==> src/rtl/alarm_controller.sv <==
// rtl/alarm_controller.sv - alarm sequencing FSM with snooze limit, stop and ring timeout
module alarm_controller #(
    parameter int RING_TIMEOUT = 60,
    parameter int SNOOZE_SEC   = 300,
    parameter int MAX_SNOOZE   = 3
) (
    input  logic       clk,
    input  logic       reset,
    input  logic       tick_1hz,
    input  logic [4:0] cur_hour,
    input  logic [5:0] cur_min,
    input  logic [4:0] alarm_hour,
    input  logic [5:0] alarm_min,
    input  logic       alarm_en,
    input  logic       snooze_btn,
    input  logic       stop_btn,
    output logic       ringing,
    output logic       buzzer,
    output logic       snoozing,
    output logic [2:0] snooze_num,
    output logic [1:0] state
);
    localparam logic [1:0] IDLE    = 2'd0;
    localparam logic [1:0] RINGING = 2'd1;
    localparam logic [1:0] SNOOZE  = 2'd2;
    localparam logic [1:0] ACKED   = 2'd3;
    localparam int RW = $clog2(RING_TIMEOUT);
    localparam int SW = $clog2(SNOOZE_SEC);

    logic [1:0]    state_q, state_n;
    logic [RW-1:0] ring_cnt_q, ring_cnt_n;
    logic [SW-1:0] snooze_cnt_q, snooze_cnt_n;
    logic [2:0]    snooze_num_q, snooze_num_n;
    logic          buzz_q, buzz_n;
    logic          match;

    assign match = alarm_en && (cur_hour == alarm_hour) && (cur_min == alarm_min);

    always_ff @(posedge clk) begin
        if (!reset) begin
            state_q      <= IDLE;
            ring_cnt_q   <= '0;
            snooze_cnt_q <= '0;
            snooze_num_q <= '0;
            buzz_q       <= 1'b0;
        end else begin
            state_q      <= state_n;
            ring_cnt_q   <= ring_cnt_n;
            snooze_cnt_q <= snooze_cnt_n;
            snooze_num_q <= snooze_num_n;
            buzz_q       <= buzz_n;
        end
    end

    // Buttons pre-empt the tick; an ignored snooze lets the tick through.
    always_comb begin
        state_n      = state_q;
        ring_cnt_n   = ring_cnt_q;
        snooze_cnt_n = snooze_cnt_q;
        snooze_num_n = snooze_num_q;
        buzz_n       = buzz_q;
        if (!alarm_en) begin
            state_n      = IDLE;
            ring_cnt_n   = '0;
            snooze_cnt_n = '0;
            snooze_num_n = '0;
            buzz_n       = 1'b0;
        end else begin
            case (state_q)
                IDLE: begin
                    if (match) begin
                        state_n      = RINGING;
                        ring_cnt_n   = '0;
                        buzz_n       = 1'b1;
                        snooze_num_n = '0;
                    end
                end
                RINGING: begin
                    if (stop_btn) begin
                        state_n = ACKED;
                        buzz_n  = 1'b0;
                    end else if (snooze_btn && (snooze_num_q < 3'(MAX_SNOOZE))) begin
                        state_n      = SNOOZE;
                        snooze_cnt_n = '0;
                        snooze_num_n = snooze_num_q + 3'd1;
                        buzz_n       = 1'b0;
                    end else if (tick_1hz) begin
                        if (ring_cnt_q == RW'(RING_TIMEOUT - 1)) begin
                            state_n = ACKED;
                            buzz_n  = 1'b0;
                        end else begin
                            ring_cnt_n = ring_cnt_q + RW'(1);
                            buzz_n     = !buzz_q;
                        end
                    end
                end
                SNOOZE: begin
                    if (stop_btn) begin
                        state_n = ACKED;
                    end else if (tick_1hz) begin
                        if (snooze_cnt_q == SW'(SNOOZE_SEC - 1)) begin
                            state_n    = RINGING;
                            ring_cnt_n = '0;
                            buzz_n     = 1'b1;
                        end else begin
                            snooze_cnt_n = snooze_cnt_q + SW'(1);
                        end
                    end
                end
                default: begin
                    buzz_n = 1'b0;
                    if (!match) begin
                        state_n      = IDLE;
                        ring_cnt_n   = '0;
                        snooze_cnt_n = '0;
                        snooze_num_n = '0;
                    end
                end
            endcase
        end
    end

    always_comb begin
        state      = state_q;
        ringing    = (state_q == RINGING);
        snoozing   = (state_q == SNOOZE);
        buzzer     = buzz_q;
        snooze_num = snooze_num_q;
    end
endmodule

==> config.mk <==
export PLATFORM = ihp-sg13g2
export DESIGN_NAME = alarm_controller
export DESIGN_NICKNAME = d
export VERILOG_FILES = /design/src/rtl/alarm_controller.sv
export SDC_FILE = /design/constraint.sdc
export NUM_CORES = 1
export LEC_CHECK = 0
export BUFFER_PORTS_ARGS = -buffer_cell sg13g2_buf_4
export CAP_MARGIN = 20
export CORE_MARGIN = 24
export CORE_UTILIZATION = 60
export CTS_CLUSTER_DIAMETER = 100
export DETAILED_ROUTE_END_ITERATION = 6
export HOLD_SLACK_MARGIN = 0.15
export PLACE_DENSITY = 0.87
export SLEW_MARGIN = 20
export SYNTH_ARGS = -nofsm -noshare
export SYNTH_HDL_FRONTEND = slang
export SYNTH_SLANG_ARGS = --single-unit
export TNS_END_PERCENT = 100
==> constraint.sdc <==
create_clock -name clk -period 2.6 [get_ports clk]
set_input_delay 0 -clock clk [delete_from_list [all_inputs] [get_ports clk]]
set_output_delay 0 -clock clk [all_outputs]
set_load 0.02 [all_outputs]
### Word-level counts from Yosys, hierarchy flattened

Index checks and enable logic that the tools add are counted.
Widths: inputs -> output; s select.

| cells by class | value |
|---|---|
| add/sub/neg operators | 3 |
| $lt $le $gt $ge | 1 |
| eq/ne operators | 23 |
| mux-type cells | 41 |
| bitwise logic cells | 2 |
| reduce and logical (&&, ||, !) cells | 11 |

Operators by type and width:

| operator | number |
|---|---|
| $mux 6 | 9 |
| $mux 9 | 6 |
| $pmux 9 s3 | 1 |
| $mux 2 | 9 |
| $pmux 6 s3 | 1 |
| $ne 2x2->1 const B | 8 |
| $mux 3 | 4 |
| $reduce_and 5->1 | 2 |
| $add 9x1->9 const B | 1 |
| $eq 9x9->1 const B | 1 |
| $pmux 3 s3 | 1 |
| $reduce_and 9->1 | 1 |
| $mux 1 | 8 |
| $ne 4x3->1 const B | 2 |
| $reduce_and 7->1 | 1 |
| $add 6x1->6 const B | 1 |
| $eq 6x6->1 | 1 |
| $eq 6x6->1 const B | 1 |
| $ne 3x2->1 const B | 2 |
| $ne 3x3->1 const B | 2 |
| $pmux 2 s3 | 1 |
| $reduce_and 6->1 | 1 |
| $eq 5x5->1 | 1 |
| $ne 2x1->1 const B | 2 |
| 11 further kinds | 14 |

| word-level totals | value |
|---|---|
| bits in registers | 21 |
| input bits | 28 |
| output and inout port bits | 8 |

### Depth between registers and ports, before layout

Gate-level depths: netlist (run 1).

| logic depth | value |
|---|---|
| depth after elaboration | 6 |
| mapped depth | 10 |
| depth with buffers taken out | 8 |

### Least setup slack after synthesis (run 1)

No wires, ideal clock.

| path | value |
|---|---|
| path kind | flip-flop to flip-flop |
| from | register state_q[1], in the netlist state[1] |
| to | register ring_cnt_q[5] |
| library setup time | 0.138 ns |
| data arrival time | 1.000 ns |
| required time | 2.462 ns |
| slack | 1.461 ns |
| cell stages (with the launch flop) | 10 |
| path buffers | 2 |
| cell sequence | dfrbpq_1 buf_8 inv_8 nand2_2 inv_4 o21ai_1 or3_1 buf_2 or2_1 a221oi_1 |

| on the way | value |
|---|---|
| word-level cells in the longest chain between the ends | 3 |

RTL lines:

| item | RTL line | source |
|---|---|---|
| from (decl) | 30 | `logic [1:0] state_q, state_n;` |
| from (signal assigned) | 47 | `state_q <= state_n;` |
| $eq 2x1->1 (*) | n/a |  |
| net ringing | 17 | `output logic ringing,` |
| $ne 4x3->1 (no source line) / $ne 2x2->1 (equally long branches) | n/a |  |
| $reduce_and 9->1 (no source line) | n/a |  |
| to (signal assigned) | 48 | `ring_cnt_q <= ring_cnt_n;` |
| to (decl) | 31 | `logic [RW-1:0] ring_cnt_q, ring_cnt_n;` |

The timed path passes the listed nets; every way through them passes the cells marked *.
A chain may end at the register's enable or synchronous reset.

### Worst setup path in the final report (run 1)

| path | value |
|---|---|
| from | register state_q[1], in the netlist state[1] |
| to | register buzz_q, in the netlist buzzer |

| on the way | value |
|---|---|
| word-level cells in the longest chain between the ends | 3 |

RTL lines:

| item | RTL line | source |
|---|---|---|
| $eq 2x1->1 (tied with other cells) | 69 | `case (state_q)` |
| $ne 4x3->1 (no source line) (tied with other cells) | n/a |  |
| $reduce_and 5->1 (no source line) | n/a |  |
| to (signal assigned) | 51 | `buzz_q <= buzz_n;` |
| to (decl) | 34 | `logic buzz_q, buzz_n;` |

Several ways; a longest one is shown, not always the timed one.

==> qor.log, run 1 <==
INFO  logic_synthesis synth.distinct_cells=36
INFO  layout         nFillCells=176
INFO  drt            detail_route.wl_per_cell=23.83µm
INFO  placement      placement.io_buffers=35
INFO  drt            remaining_drc_errors=0
INFO  logic_synthesis post_synth_instance_area=2689µm²
INFO  floorplan      placementRows=17
INFO  power_and_ir_drop ir_worst_vdd=0.003854V
INFO  critical_path  timing.critical_path.arrival=1.77ns
INFO  placement      routabilityCongestion=0.5771
INFO  power_and_ir_drop pwr_density_cell=173.6nW/µm²
INFO  drt            vias=1,550
INFO  sta            postLayoutSetupSlackWorst=0.9326ns
INFO  sta            unrepaired_setup_endpoints_after_global_routing=no
INFO  logic_synthesis yosysWarnings=1
INFO  worst_hold_path timing.hold.worst.class=in2reg
INFO  layout         final_common_cell=sg13g2_buf_4
INFO  global_route   grt_usage=6.696%
INFO  cts            numCtsBuffers=5
INFO  drt            detailedRoute.firstIterationViolations=117
INFO  layout         flow.area_growth_from_synthesis=28.95%
INFO  sta            fanout_violations=0
INFO  drt            dr_wl_metal3=2866µm
INFO  critical_path  criticalPathCategory=reg2reg
INFO  critical_path  timing.critical_path.required=2.70ns
INFO  sta            worstMarginPinSlew=0.2914ns
INFO  cts            clock_latency=0.21ns
INFO  critical_path  timing.critical_path.from_type=register
INFO  logic_synthesis synth.avg_cell_area=14.53µm²
INFO  critical_path  crit_path_capture_type=register
INFO  global_route   grt_first_pass_wirelength=9475µm
INFO  global_route   grt.overflow.total=0
INFO  drt            avgViaCountPerCell=6.078
INFO  critical_path  worst_path_fanout_max=7
INFO  layout         finalNetCount=282
INFO  power_and_ir_drop leakage=74.86nW
INFO  global_route   grt_start_max_net_pins=9
INFO  floorplan      coreArea=4287µm²
INFO  drt            ant_nets=0
INFO  sta            slew-limit-headroom=88.38%
INFO  sta            setup_viol=0
INFO  cts            cts_tree=done
INFO  sta            tns=0ns
INFO  job            max_cap_violations=0
INFO  cts            clock-root-buffer=sg13g2_buf_2
INFO  logic_synthesis synth_seq_area_share=38.26%
INFO  global_route   number_of_global_route_vias_before_repair=1,503
INFO  floorplan      floorplan.initialDensity=62.72%
INFO  sta            finalClockSkew=0.01496ns
INFO  cts            htree_levels=2
INFO  floorplan      die_height=114.9µm
INFO  placement      detailedPlacementHpwl=4835µm
INFO  cts            number_of_resized_instances_in_the_post_cts_repair_step=0
INFO  sta            post-route-min-period=1.667ns
INFO  layout         antenna_cells=0
INFO  drt            wl_metal4=273µm
INFO  drt            finalWirelength=6077µm
INFO  drt            route.layer.metal2.wl=2937µm
INFO  cts            clock_path_buffers=2
INFO  logic_synthesis synth_seq_cells=21
INFO  sta            max_freq=599.8MHz
INFO  run_status     status=finished clean
INFO  cts            cts.sink_count=21
INFO  layout         final_cell_mix=sg13g2_buf_4 (35), sg13g2_a21oi_1 (24), sg13g2_dfrbpq_1 (21), sg13g2_tiehi (21), sg13g2_nand2_1 (19)
INFO  sta            final_hold_violating_endpoints=0
INFO  cts            cts.reportedPaths.clkPinSlew=0.07ns
INFO  floorplan      die_area=13,210µm²
INFO  floorplan      boundaryPins=36
INFO  drt            detailedRoute.firstPassIterationCount=4
INFO  layout         layout-drive-gt1-share=19.61%
INFO  sta            drv_slew=0
INFO  placement      pre_cts_ws=1.220ns
INFO  global_route   grt_antenna_before_repair=0
INFO  logic_synthesis synthCells=185
INFO  power_and_ir_drop fin_total_pwr=0.6019mW
INFO  floorplan      taps=0
INFO  floorplan      floorplan.die.width=114.9µm
INFO  sta            ratio_of_final_minimum_period_to_clock_period=64.13%
[critical path, cell delays in order, from the launching register on]
cell	delay [ns]
sg13g2_dfrbpq_1	0.23
sg13g2_buf_1	0.22
sg13g2_inv_8	0.05
sg13g2_nand2_2	0.06
sg13g2_inv_4	0.05
sg13g2_o21ai_1	0.07
sg13g2_or2_1	0.13
sg13g2_o21ai_1	0.06
sg13g2_a21o_1	0.11
sg13g2_a221oi_1	0.15
sg13g2_dlygate4sd3_1	0.41
[report_power, final]
| part | total [mW] | internal (mW) | switching [mW] |
|---|---|---|---|
| Combinational | 0.0511 | 0.0312 | 0.0199 |
| Sequential | 0.432 | 0.432 | 0.00000579 |
| Clock | 0.119 | 0.0420 | 0.0765 |
| Total | 0.602 | 0.505 | 0.0964 |
[cell type report]
cell class | count | area, µm² | share of cell area, %
Multi-Input combinational cell | 149 | 1508 | 43.49
Sequential cell | 21 | 1029 | 29.67
Timing Repair Buffer | 47 | 649.6 | 18.73
Tie cell | 21 | 152.4 | 4.396
Inverter | 9 | 67.13 | 1.936
Clock buffer | 5 | 45.36 | 1.308
Clock inverter | 3 | 16.33 | 0.4710
[metal layers]
| layer | vias up | part of all wire, % | global-route usage (%) |
|---|---|---|---|
| Metal5 | - | 0 | 0 |
| Metal4 | 0 | 4.5 | 0.1853 |
| Metal3 | 62 | 47 | 10.58 |
| Metal2 | 695 | 48 | 16.78 |
| Metal1 | 793 | - | - |
[what timing repair did]
action	in CTS	in global routing
endpoints found under the hold margin	8	0
hold buffers	6	0
setup endpoints to repair	0	0
setup buffers	0	0
[path summary, 6_finish.rpt]
| check | from | to | slack [ns] | cells after the start |
|---|---|---|---|---|
| max | state[1] | buzzer | 0.93 | 10 |
| min | snooze_btn | snooze_num[1] | 0.16 | 5 |
| max reg2reg | state[1] | buzzer | 0.93 | 10 |
| min reg2reg | snooze_num[2] | snooze_num[2] | 0.30 | 2 |
[cell families (layout without fill, tap and decap cells)]
| kind of cell | count (synthesis) | in the layout | synth area share [%] |
|---|---|---|---|
| flip-flops | 21 | 21 | 38.26 |
| buffers and inverters | 14 | 64 | 5.398 |
| AO/OA/AOI/OAI | 49 | 49 | 18.02 |
| multiplexers | 3 | 3 | 2.159 |
| other | 1 | 21 | 0.2699 |
| AND/OR/NAND/NOR | 85 | 85 | 29.42 |
| XOR/XNOR | 12 | 12 | 6.478 |
[stage by stage]
stage / std cells / hold WS [ns] / area [µm²] / utilization, %
CTS: 255 / 0.1506 / 3467 / 80.87
global route: 255 / 0.1587 / 3467 / 80.87
global placement: 241 / 0.2051 / 3308 / 77.15
floorplan: 205 / 0.1751 / 2834 / -
finish: 255 / 0.1588 / 3467 / 80.87
detailed placement: 241 / 0.2076 / 3308 / 77.15
[flip-flops by register name, indices dropped and copies added, names as in the netlist]
signal and count:
ring_cnt_q 6, state 2, buzzer 1, snooze_cnt_q 9
snooze_num 3
[Yosys cell counts (all sizes together)]
cell	instances	area, µm²
dfrbpq	21	1029
or3	3	38.10
or2	3	27.22
nor2	7	54.43
and3	2	25.40
buf	5	78.02
nor3	11	99.79
nand2b	6	65.32
nor2b	4	36.29
and2	7	63.50
a21o	4	52.62
nand4	6	65.32
nand2	20	148.8
a22oi	1	10.85
nand3	9	81.65
nand3b	1	12.70
mux2	3	58.06
inv	9	67.13
xnor2	12	174.2
tiehi	1	7.258
o21ai	16	145.2
and4	2	29.03
a21oi	25	232.2
nor4	4	43.55
a221oi	3	43.55
No activity file was read; power rests on OpenSTA's default activity.
==> run 2: changes to the inputs <==
- CORE_UTILIZATION: 60 -> 50
- PLACE_DENSITY: 0.87 -> 0.77
- clock period: 2.6 -> 1.49 ns (I/O delays scaled with it)
==> qor.log, run 2 (same netlist as run 1, synthesis figures left out) <==
INFO  sta            finalClockSkew=0.008034ns [-0.006924 ns]
INFO  layout         final_common_cell=sg13g2_buf_4
INFO  global_route   grt_start_max_net_pins=9 [unchanged]
INFO  critical_path  timing.critical_path.required=1.54ns [-1.16 ns]
INFO  floorplan      die_height=121.3µm [+5.6%]
INFO  drt            avgViaCountPerCell=5.902 [-2.9%]
INFO  global_route   number_of_global_route_vias_before_repair=1,536 [+2.2%]
INFO  sta            final_hold_violating_endpoints=0 [unchanged]
INFO  power_and_ir_drop combinationalPowerShare=8.1% [-0.4 points]
INFO  sta            unrepaired_setup_endpoints_after_global_routing=no
INFO  run_status     status=finished clean
INFO  sta            slew-limit-headroom=91.39% [+3.0 points]
INFO  layout         finalNetCount=282 [unchanged]
INFO  cts            cts_tree=done
INFO  layout         flow.area_growth_from_synthesis=29.62%
INFO  floorplan      die_area=14,720µm² [+11%]
INFO  critical_path  timing.critical_path.from_type=register
INFO  power_and_ir_drop switching_share=14.91% [-1.1 points]
INFO  cts            cts.sink_count=21 [unchanged]
INFO  floorplan      placementRows=18 [+1]
INFO  critical_path  crit_path_capture_type=register
INFO  placement      placement.io_buffers=35 [unchanged]
INFO  sta            postLayoutSetupSlackWorst=0.2286ns [-0.7040 ns]
INFO  sta            drv_slew=0 [unchanged]
INFO  floorplan      taps=0 [unchanged]
INFO  global_route   grt_antenna_before_repair=0 [unchanged]
INFO  drt            ant_nets=0 [unchanged]
INFO  sta            worstMarginPinSlew=0.2158ns [-0.07567 ns]
INFO  sta            tns=0ns [unchanged]
INFO  drt            remaining_drc_errors=0 [unchanged]
INFO  sta            fanout_violations=0 [unchanged]
INFO  placement      detailedPlacementHpwl=4901µm [+1.4%]
INFO  power_and_ir_drop sequentialPowerShare=68.5% [-3.3 points]
INFO  critical_path  criticalPathCategory=reg2reg
INFO  cts            clock-root-buffer=sg13g2_buf_4
INFO  sta            setup_viol=0 [unchanged]
INFO  job            max_cap_violations=0 [unchanged]
INFO  floorplan      boundaryPins=36 [unchanged]
INFO  sta            post-route-min-period=1.261ns [-0.4060 ns]
INFO  layout         instances_no_fill=255 [unchanged]
INFO  power_and_ir_drop leakage=111.3nW [+49%]
INFO  power_and_ir_drop ir_worst_vdd=0.002537V [-34%]
INFO  power_and_ir_drop net-switching-power=0.1655mW [+72%]
INFO  drt            vias=1,505 [-2.9%]
INFO  critical_path  timing.critical_path.arrival=1.31ns [-0.46 ns]
INFO  cts            cts.reportedPaths.clkPinSlew=0.05ns [-0.02 ns]
INFO  layout         nFillCells=250 [+42%]
INFO  drt            detail_route.wl_per_cell=23.09µm [-3.1%]
INFO  drt            finalWirelength=5887µm [-3.1%]
INFO  power_and_ir_drop fin_total_pwr=1.110mW [+84%]
INFO  sta            ratio_of_final_minimum_period_to_clock_period=84.66% [+21 points]
INFO  cts            number_of_resized_instances_in_the_post_cts_repair_step=0 [unchanged]
INFO  global_route   grt_usage=6.019% [-0.68 points]
INFO  layout         postLayoutCellArea=3485µm² [+0.52%]
INFO  placement      pre_cts_ws=0.2668ns [-0.9529 ns]
INFO  power_and_ir_drop internal_power=0.9446mW [+87%]
INFO  layout         final_cell_mix=sg13g2_buf_4 (40), sg13g2_a21oi_1 (24), sg13g2_dfrbpq_1 (21), sg13g2_tiehi (21), sg13g2_nand2_1 (19)
INFO  worst_hold_path timing.hold.worst.class=in2reg
INFO  layout         antenna_cells=0 [unchanged]
INFO  cts            clock_path_buffers=2 [unchanged]
INFO  cts            htree_levels=2 [unchanged]
INFO  layout         largest_register_ffs=9 [unchanged]
INFO  layout         largest_register=snooze_cnt_q
INFO  cts            clock_latency=0.20ns [about the same]
INFO  global_route   grt_first_pass_wirelength=9712µm [+2.5%]
INFO  power_and_ir_drop clockPowerShare=23.5% [+3.8 points]
INFO  power_and_ir_drop pwr_density_cell=318.5nW/µm² [+83%]
INFO  floorplan      floorplan.initialDensity=54.17% [-8.6 points]
INFO  drt            detailedRoute.firstPassIterationCount=4 [unchanged]
INFO  floorplan      floorplan.die.width=121.3µm [+5.6%]
INFO  drt            detailedRoute.firstIterationViolations=95 [-19%]
INFO  placement      cell_count_after_placement=242 [+0.41%]
INFO  critical_path  worst_path_fanout_max=5 [-2]
INFO  floorplan      coreArea=4964µm² [+16%]
INFO  global_route   grt.overflow.total=0 [unchanged]
INFO  placement      placed_cell_area=3315µm² [+0.22%]
INFO  sta            max_freq=792.8MHz [+32%]
INFO  cts            numCtsBuffers=5 [unchanged]
INFO  placement      routabilityCongestion=0.5737 [-0.59%]
INFO  layout         layout-drive-gt1-share=19.61% [unchanged]
## run 2: cell count changes in the layout (fill, tap and decap cells not counted)
| cell | previous run | this run |
|---|---|---|
| sg13g2_dlygate4sd3_1 | 6 | 5 |
| sg13g2_buf_4 | 35 | 40 |
| sg13g2_buf_2 | 5 | 0 |
| sg13g2_buf_1 | 6 | 7 |
## run 2: path summary, 6_finish.rpt
check | slack (ns) | cells after the start | from | end
worst max register to register | 0.23 | 6 | snooze_cnt_q[1] | buzzer
worst min register to register | 0.30 | 2 | snooze_num[2] | snooze_num[2]
worst min-delay path | 0.24 | 6 | snooze_btn | snooze_num[1]
worst max-delay path | 0.23 | 6 | snooze_cnt_q[1] | buzzer
## run 2: power groups by stage
stage	registers, mW	logic (mW)	clock network (mW)
final	0.760	0.0895	0.261
after global routing	0.759	0.0968	0.291
after CTS	0.760	0.0883	0.270
after detailed placement	0.770	0.0797	0
after global placement	0.770	0.0768	0
after floorplan	0.770	0.0293	0
## run 2: critical path, cell delays in order (launching register included)
cell	delay, ns
sg13g2_dfrbpq_1	0.22
sg13g2_and4_1	0.20
sg13g2_and4_1	0.23
sg13g2_a21o_2	0.15
sg13g2_o21ai_1	0.06
sg13g2_a21o_1	0.11
sg13g2_a221oi_1	0.15
## run 2: area by class of cell
cell class / count / area (µm²) / area share (%)
sequential: 21 / 1029 / 29.52
multi-input combinational: 149 / 1508 / 43.26
timing repair buffer: 47 / 640.5 / 18.38
clock buffer: 5 / 72.58 / 2.082
clock inverter: 3 / 16.33 / 0.4685
tie: 21 / 152.4 / 4.373
inverter: 9 / 67.13 / 1.926
## run 2: timing repair
item / 4_1_cts / 5_1_grt
hold buffers: 5 / 0
endpoints found under the hold margin: 11 / 0
setup buffers: 0 / 0
## run 2: metal layers
metal	vias to the layer above	routed length, µm	GRT usage, %
Metal1	791	-	-
Metal3	51	2758	9.584
Metal2	663	2938	15.04
Metal4	0	190	0.09747
Metal5	-	0	0
## run 2: metrics by stage
stage / utilization [%] / hold slack (ns)
floorplan: - / 0.1751
global placement: 66.78 / 0.2591
detailed placement: 66.78 / 0.2656
CTS: 70.21 / 0.2290
global route: 70.21 / 0.2764
finish: 70.21 / 0.2364
